[src/rtl/reorder_buffer.sv]
// In-order commit buffer: tags allocated at dispatch, out-of-order completion, in-order retire.
// Optional FCPU_ROB_CMPL_FWD_EN: a completion hitting the waiting head commits at the same edge.
package fcpu_pkg;
  parameter int unsigned RSV_ID_W   = 2;
  parameter int unsigned REG_ADDR_W = 5;
  parameter int unsigned DATA_W     = 32;
endpackage

module reorder_buffer
  import fcpu_pkg::*;
#(
  parameter int unsigned N_CMPL_PORTS = 2
) (
  input  logic                             clk,
  input  logic                             nrst,
  input  logic                             alloc_valid,
  input  logic                             alloc_wen,
  input  logic [REG_ADDR_W-1:0]            alloc_dst,
  output logic                             alloc_ready,
  output logic                             rsv,
  output logic [RSV_ID_W-1:0]              rob_id,
  input  logic [N_CMPL_PORTS-1:0]          cmpl_valid,
  input  logic [N_CMPL_PORTS*RSV_ID_W-1:0] cmpl_id,
  input  logic [N_CMPL_PORTS*DATA_W-1:0]   cmpl_data,
  input  logic [N_CMPL_PORTS-1:0]          cmpl_miss,
  output logic                             we,
  output logic [RSV_ID_W-1:0]              wrQueAddr,
  output logic [REG_ADDR_W-1:0]            wrAddr,
  output logic [DATA_W-1:0]                wrData,
  output logic                             branch_miss,
  output logic [RSV_ID_W:0]                count
);

  localparam int unsigned Depth = 2 ** RSV_ID_W;
  localparam int unsigned CntW  = RSV_ID_W + 1;

  logic [Depth-1:0]      valid_q, valid_d, done_q, done_d, miss_q, miss_d, wen_q, wen_d;
  logic [REG_ADDR_W-1:0] dst_q [Depth];
  logic [REG_ADDR_W-1:0] dst_d [Depth];
  logic [DATA_W-1:0]     data_q [Depth];
  logic [DATA_W-1:0]     data_d [Depth];
  logic [RSV_ID_W-1:0]   head_q, head_d, tail_q, tail_d;
  logic [CntW-1:0]       count_q, count_d;

  logic                  we_q, we_d, branch_miss_q, branch_miss_d;
  logic [RSV_ID_W-1:0]   wr_que_addr_q, wr_que_addr_d;
  logic [REG_ADDR_W-1:0] wr_addr_q, wr_addr_d;
  logic [DATA_W-1:0]     wr_data_q, wr_data_d;

  logic [Depth-1:0]      hit, hit_miss;
  logic [DATA_W-1:0]     hit_data [Depth];
  logic                  commit, commit_miss, flush;
  logic [DATA_W-1:0]     commit_data;

  assign alloc_ready = (count_q != CntW'(Depth)) & ~branch_miss_q;
  assign rsv         = alloc_valid & alloc_ready;
  assign rob_id      = tail_q;
  assign we          = we_q;
  assign wrQueAddr   = wr_que_addr_q;
  assign wrAddr      = wr_addr_q;
  assign wrData      = wr_data_q;
  assign branch_miss = branch_miss_q;
  assign count       = count_q;

  // Per-entry completion select; scanning high to low lets the lowest port win.
  always_comb begin
    for (int e = 0; e < Depth; e++) begin
      hit[e]      = 1'b0;
      hit_miss[e] = 1'b0;
      hit_data[e] = '0;
      for (int p = N_CMPL_PORTS - 1; p >= 0; p--) begin
        if (cmpl_valid[p] && (cmpl_id[p*RSV_ID_W +: RSV_ID_W] == RSV_ID_W'(e))) begin
          hit[e]      = 1'b1;
          hit_miss[e] = cmpl_miss[p];
          hit_data[e] = cmpl_data[p*DATA_W +: DATA_W];
        end
      end
    end
  end

  always_comb begin
    commit      = valid_q[head_q] & done_q[head_q];
    commit_data = data_q[head_q];
    commit_miss = miss_q[head_q];
`ifdef FCPU_ROB_CMPL_FWD_EN
    if (valid_q[head_q] && !done_q[head_q] && hit[head_q]) begin
      commit      = 1'b1;
      commit_data = hit_data[head_q];
      commit_miss = hit_miss[head_q];
    end
`endif
    flush = commit & commit_miss;
  end

  always_comb begin
    valid_d       = valid_q;
    done_d        = done_q;
    miss_d        = miss_q;
    wen_d         = wen_q;
    dst_d         = dst_q;
    data_d        = data_q;
    head_d        = head_q;
    tail_d        = tail_q;
    count_d       = count_q;
    we_d          = 1'b0;
    wr_que_addr_d = wr_que_addr_q;
    wr_addr_d     = wr_addr_q;
    wr_data_d     = wr_data_q;
    branch_miss_d = flush;

    for (int e = 0; e < Depth; e++) begin
      if (hit[e] && valid_q[e] && !done_q[e]) begin
        done_d[e] = 1'b1;
        miss_d[e] = hit_miss[e];
        data_d[e] = hit_data[e];
      end
    end

    if (rsv) begin
      valid_d[tail_q] = 1'b1;
      done_d[tail_q]  = 1'b0;
      miss_d[tail_q]  = 1'b0;
      wen_d[tail_q]   = alloc_wen;
      dst_d[tail_q]   = alloc_dst;
      tail_d          = tail_q + RSV_ID_W'(1);
    end

    if (commit) begin
      valid_d[head_q] = 1'b0;
      done_d[head_q]  = 1'b0;
      head_d          = head_q + RSV_ID_W'(1);
      we_d            = wen_q[head_q];
      wr_que_addr_d   = head_q;
      wr_addr_d       = dst_q[head_q];
      wr_data_d       = commit_data;
    end

    unique case ({rsv, commit})
      2'b10:   count_d = count_q + CntW'(1);
      2'b01:   count_d = count_q - CntW'(1);
      default: count_d = count_q;
    endcase

    // Mispredict discards everything younger, including this cycle's alloc/completions.
    if (flush) begin
      valid_d = '0;
      done_d  = '0;
      miss_d  = '0;
      head_d  = '0;
      tail_d  = '0;
      count_d = '0;
    end
  end

  always_ff @(posedge clk or negedge nrst) begin
    if (!nrst) begin
      valid_q       <= '0;
      done_q        <= '0;
      miss_q        <= '0;
      wen_q         <= '0;
      for (int e = 0; e < Depth; e++) begin
        dst_q[e]  <= '0;
        data_q[e] <= '0;
      end
      head_q        <= '0;
      tail_q        <= '0;
      count_q       <= '0;
      we_q          <= 1'b0;
      branch_miss_q <= 1'b0;
      wr_que_addr_q <= '0;
      wr_addr_q     <= '0;
      wr_data_q     <= '0;
    end else begin
      valid_q       <= valid_d;
      done_q        <= done_d;
      miss_q        <= miss_d;
      wen_q         <= wen_d;
      dst_q         <= dst_d;
      data_q        <= data_d;
      head_q        <= head_d;
      tail_q        <= tail_d;
      count_q       <= count_d;
      we_q          <= we_d;
      branch_miss_q <= branch_miss_d;
      wr_que_addr_q <= wr_que_addr_d;
      wr_addr_q     <= wr_addr_d;
      wr_data_q     <= wr_data_d;
    end
  end

endmodule

[config.mk]
export PLATFORM = ihp-sg13g2
export DESIGN_NAME = reorder_buffer
export DESIGN_NICKNAME = d
export VERILOG_FILES = /design/src/rtl/reorder_buffer.sv
export SDC_FILE = /design/constraint.sdc
export NUM_CORES = 1
export LEC_CHECK = 0
export BUFFER_PORTS_ARGS = -buffer_cell sg13g2_buf_2
export CAP_MARGIN = 20
export CORE_ASPECT_RATIO = 2
export CORE_MARGIN = 18
export CORE_UTILIZATION = 35
export CTS_CLUSTER_SIZE = 4
export DETAILED_ROUTE_END_ITERATION = 6
export SLEW_MARGIN = 30
export SYNTH_ARGS = -nofsm -noshare
export SYNTH_HDL_FRONTEND = slang
export SYNTH_SLANG_ARGS = --single-unit
[constraint.sdc]
create_clock -name clk -period 1.05 [get_ports clk]
set_input_delay 0.21 -clock clk [delete_from_list [all_inputs] [get_ports clk]]
set_output_delay 0.21 -clock clk [all_outputs]
set_load 0.1 [all_outputs]
### Word level (Yosys, flattened, before mapping)

Cells that the tools add are included.

| word-level totals | value |
|---|---|
| bits in registers | 212 |
| input bits | 81 |
| output and inout bits | 48 |
| logic and storage cells | 151 |

| operators by class | value |
|---|---|
| add/sub/neg operators | 4 |
| magnitude comparators | 7 |
| equality and inequality tests | 9 |
| multiplexer cells | 69 |
| bitwise logic cells | 14 |
| reductions and logical operators | 28 |

Operators with widths:

| cell | number |
|---|---|
| $mux 32 | 10 |
| $bmux 32 s2 | 1 |
| $mux 4 | 8 |
| $mux 1 | 31 |
| $bwmux 20 | 1 |
| $logic_and 1x1->1 | 19 |
| $and 4x4->4 | 4 |
| $mux 5 | 3 |
| $bmux 5 s2 | 1 |
| $demux 5 s2 | 1 |
| $eq 2x2->1 const B | 5 |
| $bmux 1 s2 | 4 |
| $mux 2 | 4 |
| $not 4->4 | 2 |
| $eq 2x1->1 const B | 3 |
| $ge 3x3->1 const B | 2 |
| $lt 2x3->1 const B | 2 |
| $not 2->3 | 2 |
| $pmux 3 s2 | 1 |
| $add 2x1->2 const B | 2 |
| $and 1x1->1 | 4 |
| $bwmux 4 | 1 |
| $demux 1 s2 | 2 |
| $ge 2x1->1 const B | 2 |
| 11 further kinds | 16 |

### Depth between registers and ports, before layout

Gate-level depths: netlist of run 1.

| depth | value |
|---|---|
| depth after elaboration | 12 |
| mapped depth | 9 |
| mapped depth without buffers | 6 |

### Worst setup path after synthesis of run 1

No wires, ideal clock.

| timing path | value |
|---|---|
| path type | register to output |
| start point | register count_q[1] (netlist: count[1]) |
| end point | output alloc_ready |
| data arrival time | 1.333 ns |
| required time | 0.840 ns |
| slack | -0.493 ns |
| stages on the path, launching flop included | 4 |
| buffers on the path | 1 |
| cells stage by stage | dfrbpq_1 > buf_16 > nor2_1 > a21oi_1 |

| on the way | value |
|---|---|
| longest elaborated chain between the ends | 2 |

RTL lines:

| what | RTL line | text |
|---|---|---|
| start, declared | 43 | `logic [CntW-1:0] count_q, count_d;` |
| start signal, assigned | 182 | `count_q <= count_d;` |
| $ne 3x3->1 | 55 | `assign alloc_ready = (count_q != CntW'(Depth)) & ~branch_miss_q;` |
| $and 1x1->1 | 55 |  |
| end, declared | 19 | `output logic alloc_ready,` |

Every way passes these cells.

### Worst setup path in the final report of run 1

| timing path | value |
|---|---|
| start point | register count_q[1] (netlist: count[1]) |
| end point | register count_q[1] (netlist: count[1]) |

| on the way | value |
|---|---|
| longest elaborated chain between the ends | 6 |
| elaborated cells on any way between the ends | 10 |
| those cells by class | add/sub: 2; eq/ne: 3; mux: 2; bitwise: 2; reduce/logical: 1 |

RTL lines:

| what | RTL line | text |
|---|---|---|
| $ne 3x3->1 | 55 |  |
| $and 1x1->1 | 55 |  |
| $and 1x1->1 | 56 | `assign rsv = alloc_valid & alloc_ready;` |
| $eq 2x1->1 or $eq 2x2->1 (tied branches) | 138 | `unique case ({rsv, commit})` |
| $pmux 3 s2 | 138 |  |
| $mux 3 | 145 | `if (flush) begin` |

Parallel ways exist; a longest one is shown, timed or not.
A chain may end at the register's enable or synchronous reset.

==> summary.txt, run 1 <==
Place
  – Post-placement cell area: 0.0227 sq mm
  – # port buffers: 128
  – Placer congestion estimate: 0.505
  – Setup WS pre-CTS: -0.211 ns
  – Placed wire-length estimate: 30600 um

Synth
  – Cell Area, Synth: 0.0199 sq mm
  – Avg Cell Area, Syn: 26.2 sq um
  – Compound-Gate Fraction of Synth Area: 1.64%
  – Largest family of logic cells by synthesized area: multiplexers
  – Seq cells post-synth: 212
  – Mux share of post-synthesis cell area: 37.4%
  – Post-synthesis xor/xnor area fraction: 0.146%
  – Synth Net Count: 841
  – Post-Synthesis Cells: 760
  – Simple-gate share of the synthesized area: 3.18%
  – Netlist cell types: 34
  – Post-synthesis sequential area ratio: 52.1%
  – Syn. warnings: 1

Setup path
  – Startpoint types: flip-flop
  – Cells along the critical path: or2_1, o21ai_1, buf_4, inv_16, buf_16, buf_1, and2_1, or4_1, o21ai_1
  – Max FO, Critical Path: 4
  – Slowest stage delay, CP: 0.19 ns
  – CP bufs+invs: 4
  – Critical Path End Type: flip-flop
  – Critical path's top delay family: simple AND/OR/NAND/NOR gates
  – Kind of critical path: flip-flop to flip-flop
  – Critical Path RT: 1.19 ns
  – CP most frequent cell: o21ai_1
  – Worst path slowest cell: or4_1
  – CP arrival: 1.39 ns

Timing
  – Max-fanout violation count: 0
  – Setup ws final: -0.193 ns
  – Max Freq: 804 MHz
  – RSZ-0062 raised after global routing: yes
  – Max-slew violation count: 0
  – Tightest Pin Transition: 0.331 ns
  – Fin. Hold Viols: 0
  – Slew HR: 86.8%
  – Final worst-path cycle share: 118%
  – Fin Clk Skew: 0.00613 ns
  – Final hold slack: 0.151 ns
  – Final Critical Period: 1.24 ns
  – Setup violations, final: 71

Clock tree
  – Clock transition at path regs: 0.02 ns
  – Clock tree sinks: 212
  – Htree depth: 3
  – Clock Latency Late Sink: 0.28 ns
  – CTS root buffer: buf_16
  – CTS tree: built
  – CTS Buf Count: 62
  – CTS Hold Bufs: 0
  – Clock Path Buffers: 3

Power
  – PD cells: 984 mW/mm^2
  – VDD IR-drop max: 0.0160 V
  – P_leak: 2150 nW
  – Overall Power: 26.1 mW

Routing
  – WL/cell: 38.0 um
  – Starting DRT DRC Count: 352
  – Metal3 wire length: 16900 um
  – Drt drc: 0
  – Final antenna-violating net count: 0
  – Vias: 6956
  – Metal2 WL: 24200 um
  – DRT Wirelength: 41600 um
  – DRT Pass-1 Iters: 4
  – Metal4 wire length: 468 um
  – Via/cell ratio: 6.36

Floorplanning
  – FP Rows: 89
  – Die Width: 205 um
  – Core Box Area: 0.0567 sq mm
  – Die H: 374 um
  – Initial Utilization: 35.2%
  – Tap cells: 0
  – Die area: 0.0765 sq mm
  – I/O pins: 129

Global route
  – Global-route wire length before repair: 60700 um
  – Vias in the first global route: 7606
  – Largest net degree at the start of global routing: 9
  – Antenna violations before repair: 0
  – GRT Util Overall: 7.29%
  – GRT Residual Overflow: 0

Finish
  – Nets: 1170
  – Area Growth Syn to Fin: 33.1%
  – Filler Cells Inserted: 3115
  – Share of cells above drive strength 1: 33.5%
  – N_diodes: 0
  – Final Cell Area: 0.0265 sq mm
  – Multi-input logic area: 0.00855 sq mm
  – Final core occ: 46.8%
  – Register area: 0.0104 sq mm

Outcome
  – Failing checks: negative setup slack
  – Status: finished, violations left

Flow run
  – Max cap viols: 0

Min path
  – Worst hold path type: input port to flip-flop
logic make-up (layout without fill, tap and decap cells):
logic type,count (synthesis),after routing
AO/OA/AOI/OAI,33,33
XOR/XNOR,2,2
buffers and inverters,77,411
flip-flops,212,212
multiplexers,366,366
AND/OR/NAND/NOR,70,70
cell usage after synthesis:
cell	instances	area (sq um)
a21o_1	1	12.7
a21oi_1	14	127
a21oi_2	2	29.0
a221oi_1	1	14.5
a22oi_1	4	43.4
and2_1	4	36.3
and3_1	2	25.4
buf_1	11	79.8
buf_16	1	45.4
buf_2	8	72.6
buf_4	12	174
buf_8	26	613
dfrbpq_1	212	10400
inv_1	15	81.6
inv_2	2	14.5
inv_8	2	36.3
mux2_1	320	5810
mux2_2	6	120
mux4_1	40	1520
nand2_1	8	58.1
nand2b_1	2	18.1
nand3_1	4	36.3
nand3b_1	5	63.5
nand4_1	2	21.8
nor2_1	18	131
nor2_2	1	10.9
nor2b_1	9	81.6
nor2b_2	2	25.4
nor3_1	9	81.6
nor4_1	1	10.9
o21ai_1	11	99.8
or2_1	2	18.1
or4_1	1	14.5
xnor2_1	2	29.0
where the power goes:
part           total [mW]  internal [mW]  switching (mW)
clock network        12.2           9.00            3.24
registers            12.5           12.2           0.331
logic                1.36          0.883           0.481
metal layers:
metal | up-vias | part of all wire [%] | global-route usage, %
Metal1 | 3696 | - | -
Metal2 | 3199 | 58 | 19.8
Metal3 | 61 | 41 | 10.4
Metal4 | 0 | 1.1 | 0
Metal5 | - | 0 | 0
worst paths after layout:
kind	from	end	slack, ns	depth (start not counted)
setup / recovery	count[1]$_DFFE_PN0P_	count[1]$_DFFE_PN0P_	-0.19	9
setup reg to reg	count[1]$_DFFE_PN0P_	count[1]$_DFFE_PN0P_	-0.19	9
hold reg to reg	miss_q[1]$_DFF_PN0_	head_q[1]$_DFFE_PN0P_	0.29	1
max in group asynchronous	nrst	dst_q[4]$_DFFE_PN0P_	0.47	4
hold / removal	alloc_dst[3]	dst_q[18]$_DFFE_PN0P_	0.15	2
min in group asynchronous	nrst	data_q[5]$_DFFE_PN0P_	0.32	3
stage by stage:
step,std cells,TNS [ns]
6_report,1094,-4.34
5_1_grt,1094,-8.68
4_1_cts,1085,-3.95
3_5_place_dp,993,-23.46
3_3_place_gp,993,-22.59
2_1_floorplan,760,-7.63
area by class of cell:
type	count	share of cell area [%]
Clock buffer	69	11.2
Inverter	19	0.642
Multi-Input combinational cell	471	32.2
Sequential cell	212	39.2
Timing Repair Buffer	323	16.8
cell usage in the layout (no fill, tap or decap), types with 4 or more instances in the layout:
cell type  instances
a21oi_2            8
o21ai_1           11
buf_16            83
buf_2            154
nor2_1            15
nor3_2             5
buf_4             22
inv_1             13
nor3_1             4
buf_1             73
nand2_1            5
dfrbpq_1         203
dfrbpq_2           9
buf_8             60
mux4_1            40
nor2b_2            4
mux2_1           320
a21oi_1            8
nor2b_1            7
mux2_2             6
nor2_2             4
nand3b_1           5
nand3_1            4
a22oi_1            4
repair_timing:
item / in CTS / in global routing
gates resized for setup: 43 / 41
endpoints found under the setup margin: 71 / 139
setup buffers: 23 / 16
pin swaps: 8 / 4
registers in the layout, summed over array words and instances, names as in the netlist:
name / flops
miss_q: 4
valid_q: 4
data_q: 128
we: 1
done_q: 4
wrData: 32
head_q: 2
dst_q: 20
rob_id: 2
count: 3
branch_miss: 1
wrAddr: 5
wen_q: 4
wrQueAddr: 2
Power figures use the tool's default switching activity.
==> run 2: changes to the inputs <==
- CORE_ASPECT_RATIO: 2 -> default
==> summary.txt, run 2 (same netlist as run 1, synthesis figures left out) <==
Outcome
  – Status: finished, violations left
  – Failing checks: negative setup slack

Finish
  – N_diodes: 0
  – Max reg flops: 128
  – Share of cells above drive strength 1: 32.8%
  – Filler Cells Inserted: 2995
  – Commonest non-fill, non-tap cell in the layout: mux2_1
  – Register area: 0.0104 sq mm
  – Nets: 1181
  – Biggest register: data_q
  – Multi-input logic area: 0.00854 sq mm
  – Area Growth Syn to Fin: 32.3%
  – Most frequent cells in the layout: mux2_1 (320), dfrbpq_1 (204), buf_2 (160)
  – Final core occ: 47.3%

Routing
  – Via/cell ratio: 6.35
  – Final antenna-violating net count: 0
  – Metal4 wire length: 114 um
  – Vias: 7025
  – Metal3 wire length: 19300 um
  – Starting DRT DRC Count: 280
  – DRT Pass-1 Iters: 4
  – Metal2 WL: 21500 um
  – Drt drc: 0
  – DRT Wirelength: 40900 um
  – WL/cell: 37.0 um

Power
  – PD cells: 964 mW/mm^2
  – VDD IR-drop max: 0.0178 V
  – Overall Power: 25.4 mW
  – P_leak: 2110 nW

Setup path
  – FF-to-FF path depth: 10
  – CP arrival: 1.50 ns
  – FF-to-FF Start: count[1]$_DFFE_PN0P_
  – Kind of critical path: flip-flop to flip-flop
  – Critical Path RT: 1.24 ns
  – Max FO, Critical Path: 7
  – Reg2Reg Capture Point: miss_q[0]$_DFF_PN0_
  – Critical Path End Type: flip-flop
  – Startpoint types: flip-flop
  – FF-to-FF setup slack: -0.26 ns

Timing
  – Max-fanout violation count: 0
  – Max Freq: 762 MHz
  – Final Critical Period: 1.31 ns
  – Fin. Hold Viols: 0
  – Setup violations, final: 42
  – Tightest Pin Transition: 0.246 ns
  – Setup ws final: -0.263 ns
  – Max-slew violation count: 0
  – Fin Clk Skew: 0.0124 ns
  – Slew HR: 90.2%
  – RSZ-0062 raised after global routing: yes
  – Final worst-path cycle share: 125%

Place
  – Placer congestion estimate: 0.504
  – # port buffers: 128
  – Placed wire-length estimate: 30500 um

Clock tree
  – CTS root buffer: buf_8
  – CTS tree: built
  – CTS Buf Count: 62
  – Clock tree sinks: 212
  – Htree depth: 3
  – Clock Path Buffers: 3
  – CTS Hold Bufs: 0
  – Clock Latency Late Sink: 0.33 ns
  – Clock transition at path regs: 0.02 ns

Min path
  – Worst hold path type: input port to flip-flop
  – Min-Delay Endpoint: dst_q[4]$_DFFE_PN0P_
  – Hold path cells: 2
  – Hold wc startpoint: alloc_dst[4]

Global route
  – GRT Residual Overflow: 0
  – Global-route wire length before repair: 60300 um
  – Antenna violations before repair: 0
  – Largest net degree at the start of global routing: 9
  – GRT Util Overall: 6.95%
  – Vias in the first global route: 7802

Floorplanning
  – I/O pins: 129
  – Tap cells: 0
  – Core Box Area: 0.0558 sq mm
  – Initial Utilization: 35.7%
  – Die Width: 275 um
  – Die area: 0.0755 sq mm
  – Die H: 275 um
  – FP Rows: 62

Flow run
  – Max cap viols: 0
## run 2: area by class of cell
class / instances / share of cell area (%)
clock buffers: 70 / 10.6
repair buffers: 334 / 17.1
multi-input cells: 471 / 32.4
inverters: 19 / 0.598
flip-flops and latches: 212 / 39.4
## run 2: through the flow
| step | instance area, sq um | setup WS [ns] | hold slack, ns | setup TNS (ns) | std cells |
|---|---|---|---|---|---|
| floorplan | 20100 | -0.239 | 0.269 | -7.63 | 760 |
| global placement | 22800 | -0.176 | 0.299 | -24.96 | 1005 |
| detailed placement | 22800 | -0.207 | 0.292 | -27.08 | 1005 |
| CTS | 26000 | -0.281 | 0.0676 | -5.85 | 1088 |
| global route | 26400 | -0.341 | 0.0639 | -11.19 | 1106 |
| finish | 26400 | -0.263 | 0.0929 | -7.29 | 1106 |
## run 2: report_power, final
| part | total [mW] | switching, mW | internal (mW) |
|---|---|---|---|
| registers | 12.5 | 0.338 | 12.2 |
| logic | 1.37 | 0.485 | 0.890 |
| clock network | 11.6 | 3.22 | 8.34 |
| total | 25.4 | 4.04 | 21.4 |
## run 2: timing repair
action,in CTS,in global routing
setup buffers,13,22
pin swaps,4,11
hold endpoints to repair,0,0
gates resized for setup,32,40
setup endpoints to repair,71,97
## run 2: layer usage
| metal | up-vias | GRT usage, % | part of all wire, % |
|---|---|---|---|
| Metal4 | 0 | 0 | 0.28 |
| Metal1 | 3712 | - | - |
| Metal2 | 3280 | 16.2 | 52 |
| Metal3 | 33 | 12.0 | 47 |
| Metal5 | - | 0 | 0 |
## run 2: how the worst max path moves through the flow
stage / endpoint / startpoint
CTS: rsv / count[1]$_DFFE_PN0P_
finish: miss_q[0]$_DFF_PN0_ / count[1]$_DFFE_PN0P_
global route: rsv / count[1]$_DFFE_PN0P_
global placement: data_q[45]$_DFFE_PN0P_ / cmpl_valid[0]
detailed placement: data_q[105]$_DFFE_PN0P_ / cmpl_valid[0]
floorplan: dst_q[7]$_DFFE_PN0P_ / count[1]$_DFFE_PN0P_
## run 2: worst max-delay path, stage by stage (launching register included)
cell and delay, ns:
dfrbpq_2 0.19, or2_1 0.12, o21ai_1 0.11, buf_4 0.16, buf_1 0.10, buf_8 0.08
buf_8 0.06, nor3_2 0.04, buf_8 0.09, buf_8 0.08, nor4_2 0.14
==> run 3: changes to the inputs <==
- CORE_MARGIN: 18 -> 20
- PLACE_DENSITY: default -> 0.6
==> summary.txt, run 3 (same netlist as run 1, synthesis figures left out) <==
Timing
  – Final Critical Period: 1.33 ns
  – Fin. Hold Viols: 0
  – Tightest Pin Transition: 0.244 ns
  – Setup ws final: -0.277 ns
  – Max-fanout violation count: 0
  – Final worst-path cycle share: 126%
  – Fin Clk Skew: 0.0107 ns
  – Setup violations, final: 50
  – Max Freq: 754 MHz
  – Max-slew violation count: 0
  – Slew HR: 90.3%
  – RSZ-0062 raised after global routing: yes

Routing
  – Starting DRT DRC Count: 240
  – Metal2 WL: 22000 um
  – Metal3 wire length: 19500 um
  – Final antenna-violating net count: 0
  – Vias: 7078
  – Metal4 wire length: 445 um
  – Drt drc: 0
  – Via/cell ratio: 6.35
  – WL/cell: 37.6 um
  – DRT Pass-1 Iters: 4
  – DRT Wirelength: 42000 um

Floorplanning
  – FP Rows: 62
  – Die H: 279 um
  – Initial Utilization: 35.7%
  – Die Width: 279 um
  – Die area: 0.0777 sq mm
  – Tap cells: 0
  – I/O pins: 129
  – Core Box Area: 0.0558 sq mm

Clock tree
  – Clock Path Buffers: 3
  – Clock transition at path regs: 0.02 ns
  – Htree depth: 3
  – Clock tree sinks: 212
  – CTS tree: built
  – Clock Latency Late Sink: 0.33 ns
  – CTS Buf Count: 62
  – CTS root buffer: buf_8

Setup path
  – Max FO, Critical Path: 2
  – CP arrival: 1.12 ns
  – Critical Path RT: 0.84 ns
  – Kind of critical path: flip-flop to primary output
  – Critical Path End Type: primary output
  – Startpoint types: flip-flop

Flow run
  – Max cap viols: 0

Finish
  – Commonest non-fill, non-tap cell in the layout: mux2_1
  – Final core occ: 47.7%
  – N_diodes: 0
  – Share of cells above drive strength 1: 33.2%
  – Area Growth Syn to Fin: 33.5%
  – Max reg flops: 128
  – Final Non-Filler Cells: 1115
  – Most frequent cells in the layout: mux2_1 (320), dfrbpq_1 (202), buf_2 (158)
  – Nets: 1184
  – Biggest register: data_q

Power
  – PD cells: 958 mW/mm^2
  – P_leak: 2090 nW
  – VDD IR-drop max: 0.0147 V

Global route
  – Global-route wire length before repair: 61900 um
  – Vias in the first global route: 8024
  – GRT Residual Overflow: 0
  – Largest net degree at the start of global routing: 9
  – GRT Util Overall: 7.05%
  – Antenna violations before repair: 0

Place
  – Placer congestion estimate: 0.509
  – Placed wire-length estimate: 31300 um
  – Placed insts: 1013
  – # port buffers: 128

Min path
  – Worst hold path type: input port to flip-flop

Outcome
  – Status: finished, violations left
  – Failing checks: negative setup slack
==> run 3: cell count changes in the layout (fill, tap and decap cells not counted), moves of 2 or more <==
cell,change
dfrbpq_2,+2
buf_4,-2
buf_2,-2
buf_1,+6
buf_8,+4
dfrbpq_1,-2
buf_16,+3
inv_4,+2
inv_1,-2
==> run 3: layer usage <==
layer | global-route usage (%) | vias up | part of all wire [%]
Metal5 | 0 | - | 0
Metal2 | 16.5 | 3299 | 52
Metal3 | 12.0 | 48 | 47
Metal1 | - | 3731 | -
Metal4 | 0.172 | 0 | 1.1
==> run 3: area by class of cell <==
| cell class | count | area [sq um] |
|---|---|---|
| fillers | 3024 | 29200 |
| multi-input cells | 471 | 8540 |
| repair buffers | 337 | 4680 |
| clock buffers | 76 | 2830 |
| flip-flops and latches | 212 | 10400 |
| inverters | 19 | 169 |
==> run 3: path summary, 6_finish.rpt <==
path	cells past startpoint	slack (ns)	startpoint	endpoint
min in group asynchronous	2	0.18	nrst	wrData[29]$_DFFE_PN0P_
max in group asynchronous	4	0.51	nrst	data_q[106]$_DFFE_PN0P_
hold reg to reg	1	0.31	wrData[22]$_DFFE_PN0P_	wrData[22]$_DFFE_PN0P_
setup / recovery	7	-0.28	count[1]$_DFFE_PN0P_	rsv
setup reg to reg	10	-0.21	count[1]$_DFFE_PN0P_	miss_q[2]$_DFF_PN0_
hold / removal	2	0.11	alloc_dst[1]	dst_q[1]$_DFFE_PN0P_
==> run 3: report_power, final <==
| part | internal [mW] | total, mW | switching, mW |
|---|---|---|---|
| logic | 0.885 | 1.38 | 0.491 |
| clock network | 8.41 | 11.6 | 3.22 |
| registers | 12.2 | 12.5 | 0.335 |
==> run 3: repair_timing <==
| action | in CTS | in global routing |
|---|---|---|
| cloned | 0 | 0 |
| endpoints found under the setup margin | 115 | 178 |
| pin swaps | 6 | 12 |
| hold buffers | 0 | 0 |
| setup buffers | 13 | 13 |
| resized for setup | 52 | 50 |
==> run 3: through the flow <==
step / TNS [ns] / cell area (sq um) / setup WS (ns) / power, mW / hold WS [ns]
after floorplan: -7.63 / 20100 / -0.239 / 13.3 / 0.269
after global placement: -29.76 / 22800 / -0.288 / 13.9 / 0.306
after detailed placement: -30.41 / 22800 / -0.261 / 14.0 / 0.310
after CTS: -3.27 / 26000 / -0.317 / 25.6 / 0.0797
after global routing: -9.47 / 26600 / -0.360 / 26.1 / 0.0739
final: -5.75 / 26600 / -0.277 / 25.5 / 0.106
==> run 3: critical path, cell delays in order (launching register included) <==
cell	delay, ns
dfrbpq_2	0.18
or2_1	0.11
o21ai_1	0.10
buf_4	0.15
inv_16	0.03
buf_16	0.07
buf_16	0.07
buf_16	0.08
